Note: the PDK is modified. The flow below ran on IHP SG13G2 with a modified .lib file, in which the cells' delays, pin capacitances and power were randomly rescaled. The results are therefore not those of the original IHP SG13G2. The other PDK files (.lef, .gds, wire RC) are unchanged.

File: src/rtl/mm_pkg.sv
// Shared types and sizing helpers for the systolic matrix-multiply blocks.
package mm_pkg;

    localparam int unsigned N_DEF  = 4;
    localparam int unsigned DW_DEF = 16;

    function automatic int unsigned cnt_width(input int unsigned n);
        return $clog2(2 * n);
    endfunction

    function automatic int unsigned row_width(input int unsigned n);
        return $clog2(n);
    endfunction

    localparam int unsigned CNT_W = cnt_width(N_DEF);
    localparam int unsigned ROW_W = row_width(N_DEF);

    typedef enum logic [1:0] {
        StIdle,
        StCapture,
        StEmit
    } drain_state_t;

endpackage

File: src/rtl/drain_deskew_buf.sv
// N x N result buffer: skewed per-column capture and a row (or column, when
// DRAIN_TRANSPOSE_EN is defined) read mux.
module drain_deskew_buf
    import mm_pkg::*;
#(
    parameter int unsigned N  = N_DEF,
    parameter int unsigned DW = DW_DEF
) (
    input  logic                      clk,
    input  logic                      i_we,
    input  logic [cnt_width(N)-1:0]   i_cnt,
    input  logic [N*DW-1:0]           i_col,
    input  logic [row_width(N)-1:0]   i_rd_idx,
    output logic [N*DW-1:0]           o_rd_data
);

    localparam int unsigned CW = cnt_width(N);

    logic [DW-1:0] r_buf [N][N];

    // Row r of column j arrives at cnt = r + j.
    always_ff @(posedge clk) begin
        if (i_we) begin
            for (int r = 0; r < N; r++) begin
                for (int c = 0; c < N; c++) begin
                    if (i_cnt == CW'(r + c)) begin
                        r_buf[r][c] <= i_col[c*DW +: DW];
                    end
                end
            end
        end
    end

    always_comb begin
        o_rd_data = '0;
        for (int c = 0; c < N; c++) begin
`ifdef DRAIN_TRANSPOSE_EN
            o_rd_data[c*DW +: DW] = r_buf[c][i_rd_idx];
`else
            o_rd_data[c*DW +: DW] = r_buf[i_rd_idx][c];
`endif
        end
    end

endmodule

File: src/rtl/systolic_result_drain.sv
// Captures the skewed bottom-row result stream and emits the matrix one beat per
// handshake; DRAIN_TRANSPOSE_EN switches the beats to column-major order.
module systolic_result_drain
    import mm_pkg::*;
#(
    parameter int unsigned N  = N_DEF,
    parameter int unsigned DW = DW_DEF
) (
    input  logic                    clk,
    input  logic                    reset,
    input  logic                    enable,
    input  logic                    drain_start,
    input  logic [N*DW-1:0]         col_in,
    output logic [N*DW-1:0]         out_data,
    output logic [row_width(N)-1:0] out_row,
    output logic                    out_valid,
    input  logic                    out_ready,
    output logic                    busy,
    output logic                    done
);

    localparam int unsigned CW = cnt_width(N);
    localparam int unsigned RW = row_width(N);

    drain_state_t    r_state;
    drain_state_t    w_state_next;
    logic [CW-1:0]   r_cnt;
    logic [RW-1:0]   r_row;
    logic [N*DW-1:0] w_rd_data;
    logic            w_accept;
    logic            w_last_cap;
    logic            w_last_row;
    logic            w_we;

    assign w_accept   = (r_state == StEmit) && out_ready && enable;
    assign w_last_cap = (r_cnt == CW'(2 * N - 2));
    assign w_last_row = (r_row == RW'(N - 1));
    assign w_we       = (r_state == StCapture) && enable;

    always_ff @(posedge clk) begin
        if (!reset) begin
            r_state <= StIdle;
        end else if (enable) begin
            r_state <= w_state_next;
        end
    end

    always_comb begin
        w_state_next = r_state;
        case (r_state)
            StIdle: begin
                if (drain_start) w_state_next = StCapture;
            end
            StCapture: begin
                if (w_last_cap) w_state_next = StEmit;
            end
            StEmit: begin
                // A start on the final accept chains straight into the next capture.
                if (w_accept && w_last_row) begin
                    w_state_next = drain_start ? StCapture : StIdle;
                end
            end
            default: w_state_next = StIdle;
        endcase
    end

    always_comb begin
        out_valid = (r_state == StEmit);
        out_row   = out_valid ? r_row : '0;
        out_data  = out_valid ? w_rd_data : '0;
        busy      = (r_state != StIdle);
        done      = w_accept && w_last_row;
    end

    always_ff @(posedge clk) begin
        if (!reset) begin
            r_cnt <= '0;
            r_row <= '0;
        end else if (enable) begin
            r_cnt <= (r_state == StCapture) ? r_cnt + 1'b1 : '0;
            if (r_state != StEmit) begin
                r_row <= '0;
            end else if (w_accept) begin
                r_row <= w_last_row ? '0 : r_row + 1'b1;
            end
        end
    end

    drain_deskew_buf #(
        .N  (N),
        .DW (DW)
    ) u_buf (
        .clk       (clk),
        .i_we      (w_we),
        .i_cnt     (r_cnt),
        .i_col     (col_in),
        .i_rd_idx  (r_row),
        .o_rd_data (w_rd_data)
    );

endmodule

File: config.mk
export PLATFORM = ihp-sg13g2
export DESIGN_NAME = systolic_result_drain
export DESIGN_NICKNAME = d
export VERILOG_FILES = /design/src/rtl/mm_pkg.sv /design/src/rtl/drain_deskew_buf.sv /design/src/rtl/systolic_result_drain.sv
export SDC_FILE = /design/constraint.sdc
export NUM_CORES = 1
export LEC_CHECK = 0
export BUFFER_PORTS_ARGS = -buffer_cell sg13g2_buf_2
export CAP_MARGIN = 20
export CORE_ASPECT_RATIO = 1.25
export CORE_MARGIN = 20
export CORE_UTILIZATION = 35
export CTS_BUF_LIST = sg13g2_buf_8
export CTS_CLUSTER_SIZE = 4
export DETAILED_ROUTE_END_ITERATION = 12
export LIB_FILES = /design/modified/sg13g2_stdcell_typ_1p20V_25C.lib
export MAX_ROUTING_LAYER = Metal4
export PLACE_DENSITY_LB_ADDON = 0.15
export SLEW_MARGIN = 20
export SYNTH_ARGS = -nofsm -noshare
export SYNTH_HDL_FRONTEND = slang
export SYNTH_HIERARCHICAL = 1
export SYNTH_SLANG_ARGS = --single-unit
File: constraint.sdc
create_clock -name clk -period 7.2 [get_ports clk]
set_clock_uncertainty 0.05 [all_clocks]
set_input_delay 0.36 -clock clk [delete_from_list [all_inputs] [get_ports clk]]
set_output_delay 0.36 -clock clk [all_outputs]
set_load 0.02 [all_outputs]
File: ihp-sg13g2_excerpts/config.mk
# Some lines of ihp-sg13g2/config.mk
# A value set with ?= is a default, which the design's own settings replace.
export DONT_USE_CELLS += \
sg13g2_lgcp_1 \
sg13g2_sighold \
sg13g2_slgcp_1 \
sg13g2_dfrbp_2
export IO_PLACER_V ?= Metal2
export IO_PLACER_H ?= Metal3
export CORE_MARGIN ?= 17.5
export PLACE_DENSITY ?= 0.65
export MIN_ROUTING_LAYER    ?= Metal2
export MAX_ROUTING_LAYER    ?= Metal5
File: ihp-sg13g2_excerpts/tech.lef
# Some lines of ihp-sg13g2/lef/sg13g2_tech.lef
LAYER Metal2
  TYPE ROUTING ;
  DIRECTION VERTICAL ;
  PITCH 0.48 ;
  WIDTH 0.20 ;
END Metal2
LAYER Metal3
  TYPE ROUTING ;
  DIRECTION HORIZONTAL ;
  PITCH 0.42 ;
  WIDTH 0.20 ;
END Metal3
LAYER Metal4
  TYPE ROUTING ;
  DIRECTION VERTICAL ;
  PITCH 0.48 ;
  WIDTH 0.20 ;
END Metal4
LAYER Metal5
  TYPE ROUTING ;
  DIRECTION HORIZONTAL ;
  PITCH 0.42 ;
  WIDTH 0.20 ;
END Metal5
# Some lines of ihp-sg13g2/lef/sg13g2_stdcell.lef
SITE CoreSite
  CLASS CORE ;
  SIZE 0.48 BY 3.78 ;
END CoreSite
File: ihp-sg13g2_excerpts/setRC.tcl
# Some lines of ihp-sg13g2/setRC.tcl
# kohm/um and pF/um, for estimates until the routed wires are extracted.
set_layer_rc -layer Metal2 -resistance 2.53519E-03 -capacitance 1.69121E-04
set_layer_rc -layer Metal3 -resistance 1.54329E-03 -capacitance 1.82832E-04
set_layer_rc -layer Metal4 -resistance 6.31424E-04 -capacitance 1.66454E-04
set_layer_rc -layer Metal5 -resistance 6.84051E-04 -capacitance 8.57431E-05
set_wire_rc -signal -resistance 2.07259E-03 -capacitance 1.73072E-04
set_wire_rc -clock -resistance 2.48603E-03 -capacitance 1.44812E-04
File: ihp-sg13g2_excerpts/modified/cells.lib
/* modified .lib: these are not the original PDK's values */
/* An excerpt, not the whole library; the values are the modified ones that the flow read. It holds,
   for a selection of cell families, the type with the most total area after synthesis (run 1). It
   also covers part of the worst setup path after layout (run 1). Some of that path's arcs have
   their delay table, with only the index points near the path's slews and loads. Where several
   tables fit an arc's edges, the slowest sets its delay; tables that set no delay on this path are
   left out. Further tables are examples, with their first few index points only. Everything else is
   left out. */
/* /design/modified/sg13g2_stdcell_typ_1p20V_25C.lib (modified) */
library (sg13g2_stdcell_typ_1p20V_25C) {
  delay_model : table_lookup;
  capacitive_load_unit (1,pf);
  leakage_power_unit : "1pW";
  time_unit : "1ns";
  voltage_unit : "1V";
  nom_voltage : 1.2;
  power_lut_template (POWER_7x7ds1) {
    variable_1 : input_transition_time;
    variable_2 : total_output_net_capacitance;
  }
  lu_table_template (TIMING_DELAY_7x7ds1) {
    variable_1 : input_net_transition;
    variable_2 : total_output_net_capacitance;
  }
  power_lut_template (passive_POWER_7x1ds1) {
    variable_1 : input_transition_time;
  }
  cell (sg13g2_a21oi_1) {
    area : 9.072;
    cell_leakage_power : 131.649;
    pin (Y) {
      direction : "output";
      function : "!((A1*A2)+B1)";
      max_capacitance : 0.3;
      timing () {
        related_pin : "A1";
        timing_sense : negative_unate;
        timing_type : combinational;
        cell_rise (TIMING_DELAY_7x7ds1) {
          index_1 ("0.0186, 0.0966");
          index_2 ("0.001, 0.0234, 0.039");
          values ( \
            "0.0633288, 0.241249, 0.362794", \
            "0.0980745, 0.285069, 0.407186" \
          );
        }
      }
    }
    pin (A1) {
      direction : "input";
      capacitance : 0.00430991;
    }
    pin (A2) {
      direction : "input";
      capacitance : 0.00436077;
    }
    pin (B1) {
      direction : "input";
      capacitance : 0.00411595;
    }
  }
  cell (sg13g2_and2_1) {
    area : 9.072;
    cell_leakage_power : 156.875;
    pin (X) {
      direction : "output";
      function : "(A*B)";
      max_capacitance : 0.3;
      timing () {
        related_pin : "A";
        timing_sense : positive_unate;
        timing_type : combinational;
        cell_fall (TIMING_DELAY_7x7ds1) {
          index_1 ("0.0966, 0.174");
          index_2 ("0.001, 0.0234");
          values ( \
            "0.0872394, 0.142832", \
            "0.107527, 0.164674" \
          );
        }
      }
      internal_power () {
        related_pin : "B";
        rise_power (POWER_7x7ds1) {
          index_1 ("0.0186, 0.0966, 0.174");
          index_2 ("0.001, 0.0234, 0.039");
          values ( \
            "0.00778735, 0.00818844, 0.00819078", \
            "0.00754167, 0.00790071, 0.00799671", \
            "0.00749691, 0.0077962, 0.00783085" \
          );
        }
      }
    }
    pin (A) {
      direction : "input";
      capacitance : 0.00266969;
    }
    pin (B) {
      direction : "input";
      capacitance : 0.00266293;
    }
  }
  cell (sg13g2_buf_1) {
    area : 7.2576;
    pin (X) {
      direction : "output";
      function : "A";
      max_capacitance : 0.3;
      timing () {
        related_pin : "A";
        timing_sense : positive_unate;
        timing_type : combinational;
        cell_rise (TIMING_DELAY_7x7ds1) {
          index_1 ("0.174, 0.3294, 0.6408, 1.263");
          index_2 ("0.039, 0.0648, 0.108, 0.18");
          values ( \
            "0.370813, 0.495263, 0.703162, 1.04995", \
            "0.425902, 0.549789, 0.757444, 1.1039", \
            "0.505362, 0.629092, 0.835976, 1.18221", \
            "0.619691, 0.742433, 0.949597, 1.29403" \
          );
        }
      }
    }
    pin (A) {
      direction : "input";
      capacitance : 0.00298767;
    }
  }
  cell (sg13g2_buf_2) {
    area : 9.072;
    pin (X) {
      direction : "output";
      function : "A";
      max_capacitance : 0.6;
      timing () {
        related_pin : "A";
        timing_sense : positive_unate;
        timing_type : combinational;
        cell_fall (TIMING_DELAY_7x7ds1) {
          index_1 ("0.0186, 0.0966, 0.174");
          index_2 ("0.001, 0.0468, 0.078");
          values ( \
            "0.105613, 0.212043, 0.272831", \
            "0.168379, 0.277058, 0.337994", \
            "0.209645, 0.321619, 0.38282" \
          );
        }
      }
    }
    pin (A) {
      direction : "input";
      capacitance : 0.00345742;
    }
  }
  cell (sg13g2_buf_8) {
    area : 23.5872;
    cell_leakage_power : 1094.45;
    pin (X) {
      direction : "output";
      function : "A";
      max_capacitance : 2.4;
    }
    pin (A) {
      direction : "input";
      capacitance : 0.0113068;
    }
  }
  cell (sg13g2_dfrbpq_1) {
    area : 48.9888;
    cell_leakage_power : 474.78;
    pin (Q) {
      direction : "output";
      function : "IQ";
      max_capacitance : 0.3;
      timing () {
        related_pin : "CLK";
        timing_sense : non_unate;
        timing_type : rising_edge;
        cell_rise (TIMING_DELAY_7x7ds1) {
          index_1 ("0.0186, 0.0966");
          index_2 ("0.039, 0.0648, 0.108");
          values ( \
            "0.267521, 0.340109, 0.460847", \
            "0.306165, 0.378392, 0.49921" \
          );
        }
      }
    }
    pin (CLK) {
      direction : "input";
      capacitance : 0.00268659;
      internal_power () {
        rise_power (passive_POWER_7x1ds1) {
          index_1 ("0.0186, 0.0966");
          values ( \
            "0.0135876, 0.0131124" \
          );
        }
      }
    }
    pin (D) {
      direction : "input";
      capacitance : 0.00137703;
    }
    pin (RESET_B) {
      direction : "input";
      capacitance : 0.00493406;
    }
    ff (IQ,IQN) {
      clear : "RESET_B'";
      clocked_on : "CLK";
      next_state : "D";
    }
  }
  cell (sg13g2_inv_1) {
    area : 5.4432;
    cell_leakage_power : 63.0032;
    pin (Y) {
      direction : "output";
      function : "!(A)";
      max_capacitance : 0.3;
      timing () {
        related_pin : "A";
        timing_sense : negative_unate;
        timing_type : combinational;
        cell_rise (TIMING_DELAY_7x7ds1) {
          index_1 ("0.0186, 0.0966");
          index_2 ("0.001, 0.0234");
          values ( \
            "0.0316696, 0.130741", \
            "0.0613434, 0.196164" \
          );
        }
      }
    }
    pin (A) {
      direction : "input";
      capacitance : 0.00312552;
    }
  }
  cell (sg13g2_mux2_1) {
    area : 18.144;
    cell_leakage_power : 440.947;
    pin (X) {
      direction : "output";
      function : "(!S*A0)+(S*A1)";
      max_capacitance : 0.3;
      internal_power () {
        related_pin : "S";
        rise_power (POWER_7x7ds1) {
          index_1 ("0.0186, 0.0966");
          index_2 ("0.001, 0.0234");
          values ( \
            "0.0087137, 0.00907908", \
            "0.00862601, 0.00897286" \
          );
        }
      }
    }
    pin (A0) {
      direction : "input";
      capacitance : 0.00408741;
    }
    pin (A1) {
      direction : "input";
      capacitance : 0.00424038;
    }
    pin (S) {
      direction : "input";
      capacitance : 0.00742396;
    }
  }
  cell (sg13g2_mux4_1) {
    area : 38.1024;
    pin (X) {
      direction : "output";
      function : "(A0*(!S0*!S1))+(A1*(S0*!S1))+(A2*(!S0*S1))+(A3*(S0*S1))";
      max_capacitance : 0.3;
      timing () {
        related_pin : "S0";
        timing_sense : negative_unate;
        timing_type : combinational;
        when : "(A2 * !A3 * S1)";
        cell_fall (TIMING_DELAY_7x7ds1) {
          index_1 ("0.3294, 0.6408, 1.263");
          index_2 ("0.001, 0.0234");
          values ( \
            "0.463083, 0.5887", \
            "0.549696, 0.675731", \
            "0.675461, 0.802335" \
          );
        }
      }
    }
    pin (A0) {
      direction : "input";
      capacitance : 0.00409013;
    }
    pin (A1) {
      direction : "input";
      capacitance : 0.00405682;
    }
    pin (A2) {
      direction : "input";
      capacitance : 0.00408814;
    }
    pin (A3) {
      direction : "input";
      capacitance : 0.00417893;
    }
    pin (S0) {
      direction : "input";
      capacitance : 0.0121257;
    }
    pin (S1) {
      direction : "input";
      capacitance : 0.00737653;
    }
  }
  cell (sg13g2_nand2b_2) {
    area : 14.5152;
    cell_leakage_power : 295.261;
    pin (Y) {
      direction : "output";
      function : "!(!A_N*B)";
      max_capacitance : 0.6;
      timing () {
        related_pin : "A_N";
        timing_sense : positive_unate;
        timing_type : combinational;
        cell_rise (TIMING_DELAY_7x7ds1) {
          index_1 ("0.0186, 0.0966, 0.174");
          index_2 ("0.001, 0.0468");
          values ( \
            "0.101172, 0.202983", \
            "0.159898, 0.262645", \
            "0.199574, 0.304008" \
          );
        }
      }
    }
    pin (A_N) {
      direction : "input";
      capacitance : 0.00228767;
    }
    pin (B) {
      direction : "input";
      capacitance : 0.00584029;
    }
  }
  cell (sg13g2_nor2_1) {
    area : 7.2576;
    cell_leakage_power : 78.7773;
    pin (Y) {
      direction : "output";
      function : "!(A+B)";
      max_capacitance : 0.3;
      timing () {
        related_pin : "A";
        timing_sense : negative_unate;
        timing_type : combinational;
        cell_rise (TIMING_DELAY_7x7ds1) {
          index_1 ("0.0186, 0.0966, 0.174");
          index_2 ("0.001, 0.0234, 0.039");
          values ( \
            "0.0696335, 0.287042, 0.436075", \
            "0.108914, 0.338706, 0.488241", \
            "0.130257, 0.383785, 0.535227" \
          );
        }
      }
    }
    pin (A) {
      direction : "input";
      capacitance : 0.00383126;
    }
    pin (B) {
      direction : "input";
      capacitance : 0.00367802;
    }
  }
  cell (sg13g2_o21ai_1) {
    area : 9.072;
    cell_leakage_power : 176.03;
    pin (Y) {
      direction : "output";
      function : "!((A1+A2)*B1)";
      max_capacitance : 0.3;
      timing () {
        related_pin : "A1";
        timing_sense : negative_unate;
        timing_type : combinational;
        cell_rise (TIMING_DELAY_7x7ds1) {
          index_1 ("0.0186, 0.0966");
          index_2 ("0.001, 0.0234");
          values ( \
            "0.0862255, 0.288479", \
            "0.122999, 0.330281" \
          );
        }
      }
    }
    pin (A1) {
      direction : "input";
      capacitance : 0.00401214;
    }
    pin (A2) {
      direction : "input";
      capacitance : 0.00397531;
    }
    pin (B1) {
      direction : "input";
      capacitance : 0.00381946;
    }
  }
  cell (sg13g2_or2_1) {
    area : 9.072;
    cell_leakage_power : 150.512;
    pin (X) {
      direction : "output";
      function : "(A+B)";
      max_capacitance : 0.3;
      timing () {
        related_pin : "A";
        timing_sense : positive_unate;
        timing_type : combinational;
        cell_rise (TIMING_DELAY_7x7ds1) {
          index_1 ("0.0186, 0.0966, 0.174");
          index_2 ("0.001, 0.0234, 0.039");
          values ( \
            "0.0648217, 0.140692, 0.19064", \
            "0.10756, 0.184032, 0.234041", \
            "0.135122, 0.212594, 0.262555" \
          );
        }
      }
    }
    pin (A) {
      direction : "input";
      capacitance : 0.00239469;
    }
    pin (B) {
      direction : "input";
      capacitance : 0.00222821;
    }
  }
  cell (sg13g2_tiehi) {
    area : 7.2576;
    cell_leakage_power : 77.8086;
    pin (L_HI) {
      direction : "output";
      function : "1";
    }
  }
}
(results with the modified .lib)
-- Cells and area after synthesis (run 1), for the excerpt's cell types
- instances and area (library cell ; count ; area of all instances (sq um)):
    dfrbpq_1 ; 263 ; 12884.1
    mux2_1 ; 258 ; 4681.2
    mux4_1 ; 64 ; 2438.6
    and2_1 ; 68 ; 616.9
    buf_8 ; 24 ; 566.1
    buf_2 ; 11 ; 99.8
    nor2_1 ; 11 ; 79.8
    nand2b_2 ; 3 ; 43.5
    a21oi_1 ; 4 ; 36.3
    o21ai_1 ; 4 ; 36.3
    inv_1 ; 5 ; 27.2
    buf_1 ; 3 ; 21.8
    tiehi ; 2 ; 14.5
    or2_1 ; 1 ; 9.1
    types not in the excerpt (14) ; 36 ; 471.7
    total ; 757 ; 22026.7

-- Cell delays on the worst setup path of the routed design (run 1)
With extracted wires. A load is pins plus wire; the timer also models wire resistance, so a delay can differ from the table's value at that load.
- kind: flip-flop to output port
- launch clock arrival: 0.6945 ns
- arcs (library cell ; arc ; edge in and out ; input wire delay (ns) ; input transition (ns) ; fanout ; output load (pF) ; arc delay (ns)):
    dfrbpq_1 ; CLK -> Q ; rise -> rise ; 0.0000 ; 0.0441 ; 6 ; 0.0558 ; 0.3262
    buf_1 ; A -> X ; rise -> rise ; 0.0002 ; 0.2325 ; 8 ; 0.0895 ; 0.6332
    buf_1 ; A -> X ; rise -> rise ; 0.0026 ; 0.6345 ; 8 ; 0.1369 ; 0.9709
    mux4_1 ; S0 -> X ; rise -> fall ; 0.0038 ; 0.9654 ; 1 ; 0.0045 ; 0.6352
    and2_1 ; A -> X ; fall -> fall ; 0.0000 ; 0.1002 ; 1 ; 0.0041 ; 0.0959
    buf_2 ; A -> X ; fall -> fall ; 0.0000 ; 0.0279 ; 1 ; 0.0247 ; 0.1680
- data arrival time: 3.5312 ns
- required time: 6.7900 ns
- setup slack: 3.2588 ns

(results with the modified .lib)
==> flow_summary.yaml, run 1 <==
setup_path:
  worst_setup_path_start_kind: "flip-flop"
  cp.arrival_ps: 3530
  crit_top_cell: "buf_1"
  cp-end-kind: "output pin"
  crit_chain: "buf_1, buf_1, mux4_1, and2_1, buf_2"
  path_class: "flip-flop to output pin"
  cp_slowest_cell: "buf_1"
  cp_data_required_time_ps: 6790
  max_stage_delay_ps: 970
  cp_max_fo: 8
floorplan:
  core_um2: 61900
  dieArea_um2: 84700
  taps: 0
  dieHeight_um: 320
  chipWidth_um: 264
  ioPinCount: 138
  initial_utilization: 0.356
  std_cell_rows: 73
place:
  portBuffers: 137
  hpwl_mm: 29.2
  routabilityCongestion: 0.626
  placedInstanceArea_um2: 24800
sta:
  hold_viol_final: 0
  drv_slew: 0
  clock.fmax_mhz: 254
  fin_crit_sh: 0.547
  setup_viol: 0
  grt_setup_unrepaired: "false"
  worst_pin_slew_ps: 1030
  fin_setup_tns_ps: 0
  min_period_ps: 3940
  whs_ps: 77.2
  slew_headroom: 0.590
  drv_fanout: 1
drt:
  drc: 0
  ant_nets: 0
  routedWlPerCell_um: 29.8
  wl_metal4_um: 17
  vias: 7167
  finalWirelength_mm: 40.0
  drt_iter0_drc: 177
  viasPerCell: 5.35
  metal2_length_mm: 21.6
  wl_metal3_mm: 18.4
  dr.pass1.iters: 4
cells_and_area:
  fill_cells: 3482
  fin_area_um2: 28100
  syn_to_final_growth_pct: 27.7
  antenna_cells: 0
  drive_gt1_frac: 0.182
  fin_nets: 1396
clocking:
  clk_latency_ps: 700
  cts_num_sinks: 263
  clockRootBuffer: "buf_8"
  numCtsBuffers: 83
  clk_pin_slew_ps: 40
  cts.htree.levels: 4
  cts_tree: "done"
  clock_path_buffers: 3
  post-cts-setup-buffers: 0
power:
  p_switching_uw: 646
  p_sw_frac: 0.149
  intPower_uw: 3690
  powerDensity_nw_per_um2: 154
  pwr-share-comb: 0.047
  ir_worst_vdd_v: 0.00202
  clock_power_share: 0.354
  p_seq_frac: 0.599
  leakage_uw: 3.11
grt:
  grtUsagemetal2: 0.151
  grt-ovfl-total: 0
  use_metal3: 0.104
  grt_max_degree: 17
  antenna_found_initial: 0
  grt_pass1_vias: 8358
  grt_pass1_wl_mm: 60.6
  grt_use_metal4: 0
  top_usage_layer: "Metal2"
  globalRouteTotalUtil: 0.0864
logic_synthesis:
  ys.flop_type: "dfrbpq_1"
  ys_ff_latch: 263
  synth_warnings: 4
  syn_area_per_cell_um2: 29.1
  synth_seq_area_share: 0.585
  postSynthCellCount: 757
  synthDistinctLibCells: 28
  synthesis.area_um2: 22000
outcome:
  status: "finished, violations left"
  violations: "fanout limit"
hold_path:
  hold_class: "primary input to flip-flop"
flow_run:
  cap_violations: 0
[cells in the final DEF, fill, tap and decap left out, types with 11 or more instances in the layout]
cell type	n
buf_2	138
dfrbpq_1	263
buf_1	69
and2_1	68
nor2_1	11
mux4_1	64
buf_8	97
tiehi	263
mux2_1	258
dlygate4sd3_1	66
[cell usage after synthesis, types with 2 or more instances]
cell      instances  share of area
a21oi_1           4         0.0016
a22oi_1           2        0.00099
and2_1           68          0.028
buf_1             3        0.00099
buf_16            2         0.0041
buf_2            11         0.0045
buf_4             9         0.0059
buf_8            24          0.026
dfrbpq_1        263           0.58
inv_1             5         0.0012
mux2_1          258           0.21
mux4_1           64           0.11
nand2_1           4         0.0013
nand2b_1          2        0.00082
nand2b_2          3         0.0020
nand3_1           2        0.00082
nand4_1           2        0.00099
nor2_1           11         0.0036
nor2_2            4         0.0020
nor2b_1           3         0.0012
nor3_1            2        0.00082
o21ai_1           4         0.0016
tiehi             2        0.00066
[cell type report]
type	instances	area, um2	share of cell area
repair buffers	273	2830	0.101
flip-flops and latches	263	12900	0.458
multi-input cells	437	8180	0.291
tie cells	263	1910	0.0678
clock inverters	1	5.44	0.000193
inverters	6	38.1	0.00135
clock buffers	97	2290	0.0813
[metrics by stage]
step                      cells  utilization  setup slack (ps)  power [uW]
after global routing       1340        0.455              2920        4460
after CTS                  1340        0.455              3090        4370
after detailed placement   1176        0.400              3310        2820
final                      1340        0.455              3260        4340
after global placement     1176        0.400              3310        2820
after floorplan            1018            -              4930        2750
[state kept, by name, summed over array words and instances, names as in the netlist]
name         cells
u_buf/r_buf    256
r_cnt            3
r_row            2
r_state          2
[repair_timing]
action                                 4_1_cts  5_1_grt
hold buffers                                66        0
endpoints found under the hold margin      255        0
resized for setup                            0        0
[metal layers]
layer	vias up	part of all wire
Metal3	9	0.46
Metal4	0	0.00043
Metal1	3961	-
Metal2	3197	0.54
Metal5	-	0
[kinds of logic after synthesis]
family	Yosys count	synth area share
other	2	0.000659
DFF	263	0.585
buffers and inverters	55	0.0430
and+or+nand+nor	104	0.0432
AOI/OAI and AO/OA	11	0.00494
muxes	322	0.323
[worst max-delay path: cells and delay by family, from the launching register on]
kind | cells | cell delay (ps)
buffers and inverters | 3 | 1770
DFF | 1 | 330
muxes | 1 | 640
and+or+nand+nor | 1 | 100
[final timing paths]
| path | startpoint | endpoint | slack [ps] | cells past startpoint |
|---|---|---|---|---|
| worst max register to register | r_state[1] | u_buf/r_buf[1][55] | 3470 | 7 |
| worst min register to register | u_buf/r_buf[2][38] | u_buf/r_buf[2][38] | 350 | 1 |
| worst min-delay path | enable | r_row[0] | 80 | 3 |
| worst max-delay path | r_row[0] | out_data[41] | 3260 | 5 |
[power groups by stage]
stage | Clock [uW] | Combinational [uW] | Sequential (uW)
3_5_place_dp | 0 | 180 | 2640
5_1_grt | 1620 | 226 | 2610
6_report | 1530 | 204 | 2600
2_1_floorplan | 0 | 129 | 2620
4_1_cts | 1560 | 207 | 2600
3_3_place_gp | 0 | 182 | 2640
Power figures use the tool's default switching activity.
==> run 2, diff against run 1 <==
clock period = 3.75 ns   (was 7.2 ns; I/O delays follow)
(results with the modified .lib)
==> flow_summary.yaml, run 2 (same netlist as run 1, synthesis figures left out) <==
outcome:
  status: "finished, violations left"
  violations: "fanout limit"
sta:
  setup_viol: 0
  fin_crit_sh: 0.859
  clock.fmax_mhz: 311
  hold_viol_final: 0
  drv_fanout: 1
  drv_slew: 0
  grt_setup_unrepaired: "false"
  worst_pin_slew_ps: 793
  fin_setup_tns_ps: 0
  min_period_ps: 3220
  slew_headroom: 0.684
power:
  powerDensity_nw_per_um2: 293
  ir_worst_vdd_v: 0.00376
  p_total_uw: 8340
  leakage_uw: 3.08
drt:
  vias: 7219
  finalWirelength_mm: 39.8
  viasPerCell: 5.32
  drc: 0
  dr.pass1.iters: 4
  ant_nets: 0
  drt_iter0_drc: 188
  routedWlPerCell_um: 29.4
cells_and_area:
  top_register: "u_buf/r_buf"
  fin_area_um2: 28400
  drive_gt1_frac: 0.197
  syn_to_final_growth_pct: 29.1
  most-common-layout-cells: "dfrbpq_1 (263), tiehi (263), mux2_1 (258)"
  antenna_cells: 0
  top_regs: "u_buf/r_buf (256), r_cnt (3)"
  fin_nets: 1412
  largest_register_ff_count: 256
grt:
  globalRouteTotalUtil: 0.0867
  grt_pass1_wl_mm: 60.7
  antenna_found_initial: 0
  grt_pass1_vias: 8430
  grt-ovfl-total: 0
  grt_max_degree: 17
flow_run:
  cap_violations: 0
clocking:
  postCtsHoldBufs: 72
  cts_tree: "done"
  cts.htree.levels: 4
  numCtsBuffers: 83
  cts_num_sinks: 263
  post_cts_resized: 0
  clk_pin_slew_ps: 50
  clockRootBuffer: "buf_8"
  post-cts-setup-buffers: 0
  clk_latency_ps: 710
  clock_path_buffers: 3
floorplan:
  initial_utilization: 0.356
  dieArea_um2: 84700
  ioPinCount: 138
  taps: 0
  core_um2: 61900
  dieHeight_um: 320
  std_cell_rows: 73
  chipWidth_um: 264
place:
  hpwl_mm: 29.6
  portBuffers: 137
  routabilityCongestion: 0.628
  placedInstanceArea_um2: 25000
setup_path:
  worst_setup_path_start_kind: "flip-flop"
  cp_data_required_time_ps: 3510
  cp.arrival_ps: 2980
  cp_max_fo: 8
  path_class: "flip-flop to output pin"
  cp-end-kind: "output pin"
hold_path:
  hold_class: "flip-flop to flip-flop"
[run 2: changes by cell type in the layout (fill, tap and decap cells not counted)]
cell / change
dlygate4sd3_1: +6
buf_8: +3
buf_4: +7
buf_1: -13
buf_2: +13
[run 2: metal layers]
layer / wire length (um) / part of all wire / GRT usage
Metal2: 21000 / 0.53 / 0.147
Metal3: 18700 / 0.47 / 0.108
Metal4: 114 / 0.0029 / 0
Metal5: 0 / 0 / -
[run 2: per-stage QoR]
stage | setup slack [ps] | cells | utilization | hold slack, ps
global placement | 811 | 1186 | 0.404 | 334
floorplan | 1480 | 1018 | - | 261
detailed placement | 714 | 1186 | 0.404 | 337
CTS | 412 | 1356 | 0.460 | 350
finish | 529 | 1356 | 0.460 | 346
global route | 306 | 1356 | 0.460 | 355
[run 2: path summary, 6_finish.rpt]
| check | slack (ps) | endpoint | cells past startpoint | from |
|---|---|---|---|---|
| worst max register to register | 650 | r_row[0] | 7 | r_row[0] |
| worst min register to register | 350 | u_buf/r_buf[1][10] | 1 | u_buf/r_buf[1][10] |
| worst max-delay path | 530 | out_data[55] | 5 | r_row[0] |
| worst min-delay path | 350 | u_buf/r_buf[1][10] | 1 | u_buf/r_buf[1][10] |
[run 2: critical path: stages (launching register included)]
cell,delay [ps]
dfrbpq_1,450
buf_4,470
buf_1,530
mux4_1,560
and2_1,100
buf_2,160
[run 2: power breakdown]
part           internal (uW)  switching [uW]
logic                    242             151
clock network           1930            1020
registers               4920            73.9
total                   7090            1250
[run 2: cell type report]
class                           instances  area, um2
Clock buffer                           97       2290
Clock inverter                          1       5.44
Fill cell                            3476      33400
Inverter                                6       38.1
Multi-Input combinational cell        437       8180
Sequential cell                       263      12900
Tie cell                              263       1910
Timing Repair Buffer                  289       3120
==> run 3, diff against run 2 <==
ABC_AREA = 1   (was unset)
CORE_MARGIN = 22   (was 20)
CORE_UTILIZATION = 55   (was 35)
(results with the modified .lib)
==> flow_summary.yaml, run 3 <==
setup_path:
  cp_max_fo: 8
  crit_top_cell: "buf_1"
  cp.arrival_ps: 3060
  r2r_slack_ps: 820
  reg2reg_to: "u_buf/r_buf[1][48]"
  r2r_start: "r_state[1]"
  path_class: "flip-flop to output pin"
  worst_setup_path_start_kind: "flip-flop"
  cp_slowest_cell: "buf_1"
  cp_data_required_time_ps: 3510
  crit_chain: "buf_1, buf_1, buf_1, buf_1, nand2_1, nand3_1, and2_1, and2_1, buf_2"
  cp-end-kind: "output pin"
  r2r_cells: 10
  max_stage_delay_ps: 390
hold_path:
  hold_class: "primary input to flip-flop"
  hold_depth: 3
  min_from: "enable"
  hold_end: "r_row[0]"
grt:
  antenna_found_initial: 0
  grt-ovfl-total: 0
  globalRouteTotalUtil: 0.152
  grt_max_degree: 17
  grt_pass1_vias: 13286
  grt_pass1_wl_mm: 87.8
cells_and_area:
  top_register: "u_buf/r_buf"
  multiInputGateArea_um2: 10700
  final_common_cell: "nand2_1"
  largest_register_ff_count: 256
  fill_cells: 2304
  seq_area_um2: 12900
  syn_to_final_growth_pct: 25.9
  layoutNonFillerInstCount: 2375
  fin_nets: 2431
  antenna_cells: 0
  top_regs: "u_buf/r_buf (256), r_cnt (3)"
  most-common-layout-cells: "nand2_1 (772), nand3_1 (389), dfrbpq_1 (263), tiehi (263), buf_1 (191)"
  drive_gt1_frac: 0.110
drt:
  vias: 12716
  dr.max_layer_used: "Metal4"
  viasPerCell: 5.35
  routedWlPerCell_um: 23.2
  wl_metal4_mm: 1.62
  ant_nets: 0
  finalWirelength_mm: 55.2
  dr.pass1.iters: 5
  metal2_length_mm: 29.6
  wl_metal3_mm: 24.0
  drc: 0
  drt_iter0_drc: 555
clocking:
  numCtsBuffers: 83
  clk_latency_ps: 710
  post-cts-setup-buffers: 0
  cts_num_sinks: 263
  clk_pin_slew_ps: 40
  clock_path_buffers: 3
  clockRootBuffer: "buf_8"
  cts.htree.levels: 4
  cts_tree: "done"
power:
  leakage_uw: 1.36
  powerDensity_nw_per_um2: 269
  ir_worst_vdd_v: 0.00410
  clock_power_share: 0.346
  p_sw_frac: 0.165
  intPower_uw: 7120
  p_seq_frac: 0.589
  p_switching_uw: 1400
  p_total_uw: 8520
  pwr-share-comb: 0.065
sta:
  setup_viol: 0
  min_period_ps: 3300
  slew_headroom: 0.801
  fin_crit_sh: 0.879
  drv_fanout: 1
  clock.fmax_mhz: 303
  worst_pin_slew_ps: 498
  hold_viol_final: 0
  drv_slew: 0
  fin_ws_ps: 452
  grt_setup_unrepaired: "false"
  fin_setup_tns_ps: 0
logic_synthesis:
  synth_seq_area_share: 0.511
  synth_area_leaders: "dfrbpq_1 (51%), nand2_1 (22%), nand3_1 (14%), and2_1 (5.0%), buf_2 (3.1%)"
  synthesis.area_um2: 25200
  postSynthCellCount: 1749
  synth_top_area_frac: 0.511
  synth.area.mux_share: 0
  syn_area_per_cell_um2: 14.4
  synth_warnings: 4
  synth_comb_area_leader: "simple AND/OR/NAND/NOR gates"
  synth_common_cells: "nand2_1 (772), nand3_1 (389), dfrbpq_1 (263)"
  synthDistinctLibCells: 22
  synth_xor_area_frac: 0.000576
  ys.flop_type: "dfrbpq_1"
  synth_most_common_cell: "nand2_1"
  ys_ff_latch: 263
  synthSimpleGateAreaFrac: 0.423
  synth_top_area_cell: "dfrbpq_1"
  synth_compound_area_frac: 0.00274
floorplan:
  taps: 0
  dieArea_um2: 66700
  core_um2: 45500
  dieHeight_um: 283
  chipWidth_um: 235
  std_cell_rows: 63
  initial_utilization: 0.554
  ioPinCount: 138
place:
  routabilityCongestion: 0.644
  place_ws_ps: 893
  hpwl_mm: 41.5
  dp_cells: 2209
  portBuffers: 137
outcome:
  status: "finished, violations left"
  violations: "fanout limit"
flow_run:
  cap_violations: 0
-- run 3: changes by cell type after synthesis, moves of 18 or more --
cell,before,now
nand3_1,2,389
mux2_1,258,0
mux4_1,64,0
nand2_1,4,772
buf_2,11,86
and2_1,68,138
buf_1,3,21
-- run 3: area by class of cell --
| type | count | area share |
|---|---|---|
| inverters | 14 | 0.00275 |
| tie cells | 263 | 0.0602 |
| clock inverters | 1 | 0.000172 |
| flip-flops and latches | 263 | 0.406 |
| clock buffers | 97 | 0.0721 |
| multi-input cells | 1333 | 0.339 |
| repair buffers | 404 | 0.120 |
-- run 3: kinds of logic (layout without fill, tap and decap cells) --
group,count (synthesis),in the layout
simple gates,1325,1325
flops,263,263
buf+inv,151,516
compound gates,7,7
other cells,2,263
xor+xnor,1,1
-- run 3: layer usage --
metal / global-route usage / up-vias
Metal1: - / 6801
Metal2: 0.277 / 5674
Metal3: 0.172 / 241
Metal4: 0.00208 / 0
Metal5: - / -
-- run 3: critical path, delay by kind of cell (launching register included) --
kind / cells / cell delay, ps
and+or+nand+nor: 4 / 470
DFF: 1 / 300
buffers and inverters: 5 / 1580
-- run 3: how the worst max path moves through the flow --
stage | startpoint | endpoint | slack, ps | cells after the start
final | r_row[0] | out_data[16] | 450 | 9
after CTS | r_row[0] | out_data[16] | 400 | 9
after global routing | r_row[0] | out_data[19] | 90 | 9
after detailed placement | r_state[1] | u_buf/r_buf[1][48] | 890 | 10
after global placement | r_state[1] | u_buf/r_buf[0][34] | 1050 | 10
after floorplan | r_state[1] | u_buf/r_buf[0][21] | 1970 | 11
-- run 3: timing repair --
action	CTS	global route
endpoints found under the hold margin	263	0
gates resized for setup	0	0
hold buffers	68	0
-- run 3: stage by stage --
step	area [um2]	util	hold WS (ps)
finish	31700	0.697	117
global route	31700	0.697	125
CTS	31700	0.697	71.4
detailed placement	28300	0.623	280
global placement	28300	0.623	276
floorplan	27100	-	231
-- run 3: power by group through the flow --
stage / Sequential (uW) / Clock [uW] / Combinational, uW
2_1_floorplan: 5070 / 0 / 350
3_3_place_gp: 5090 / 0 / 487
3_5_place_dp: 5090 / 0 / 498
4_1_cts: 5020 / 2950 / 546
5_1_grt: 5030 / 3080 / 617
6_report: 5020 / 2950 / 552
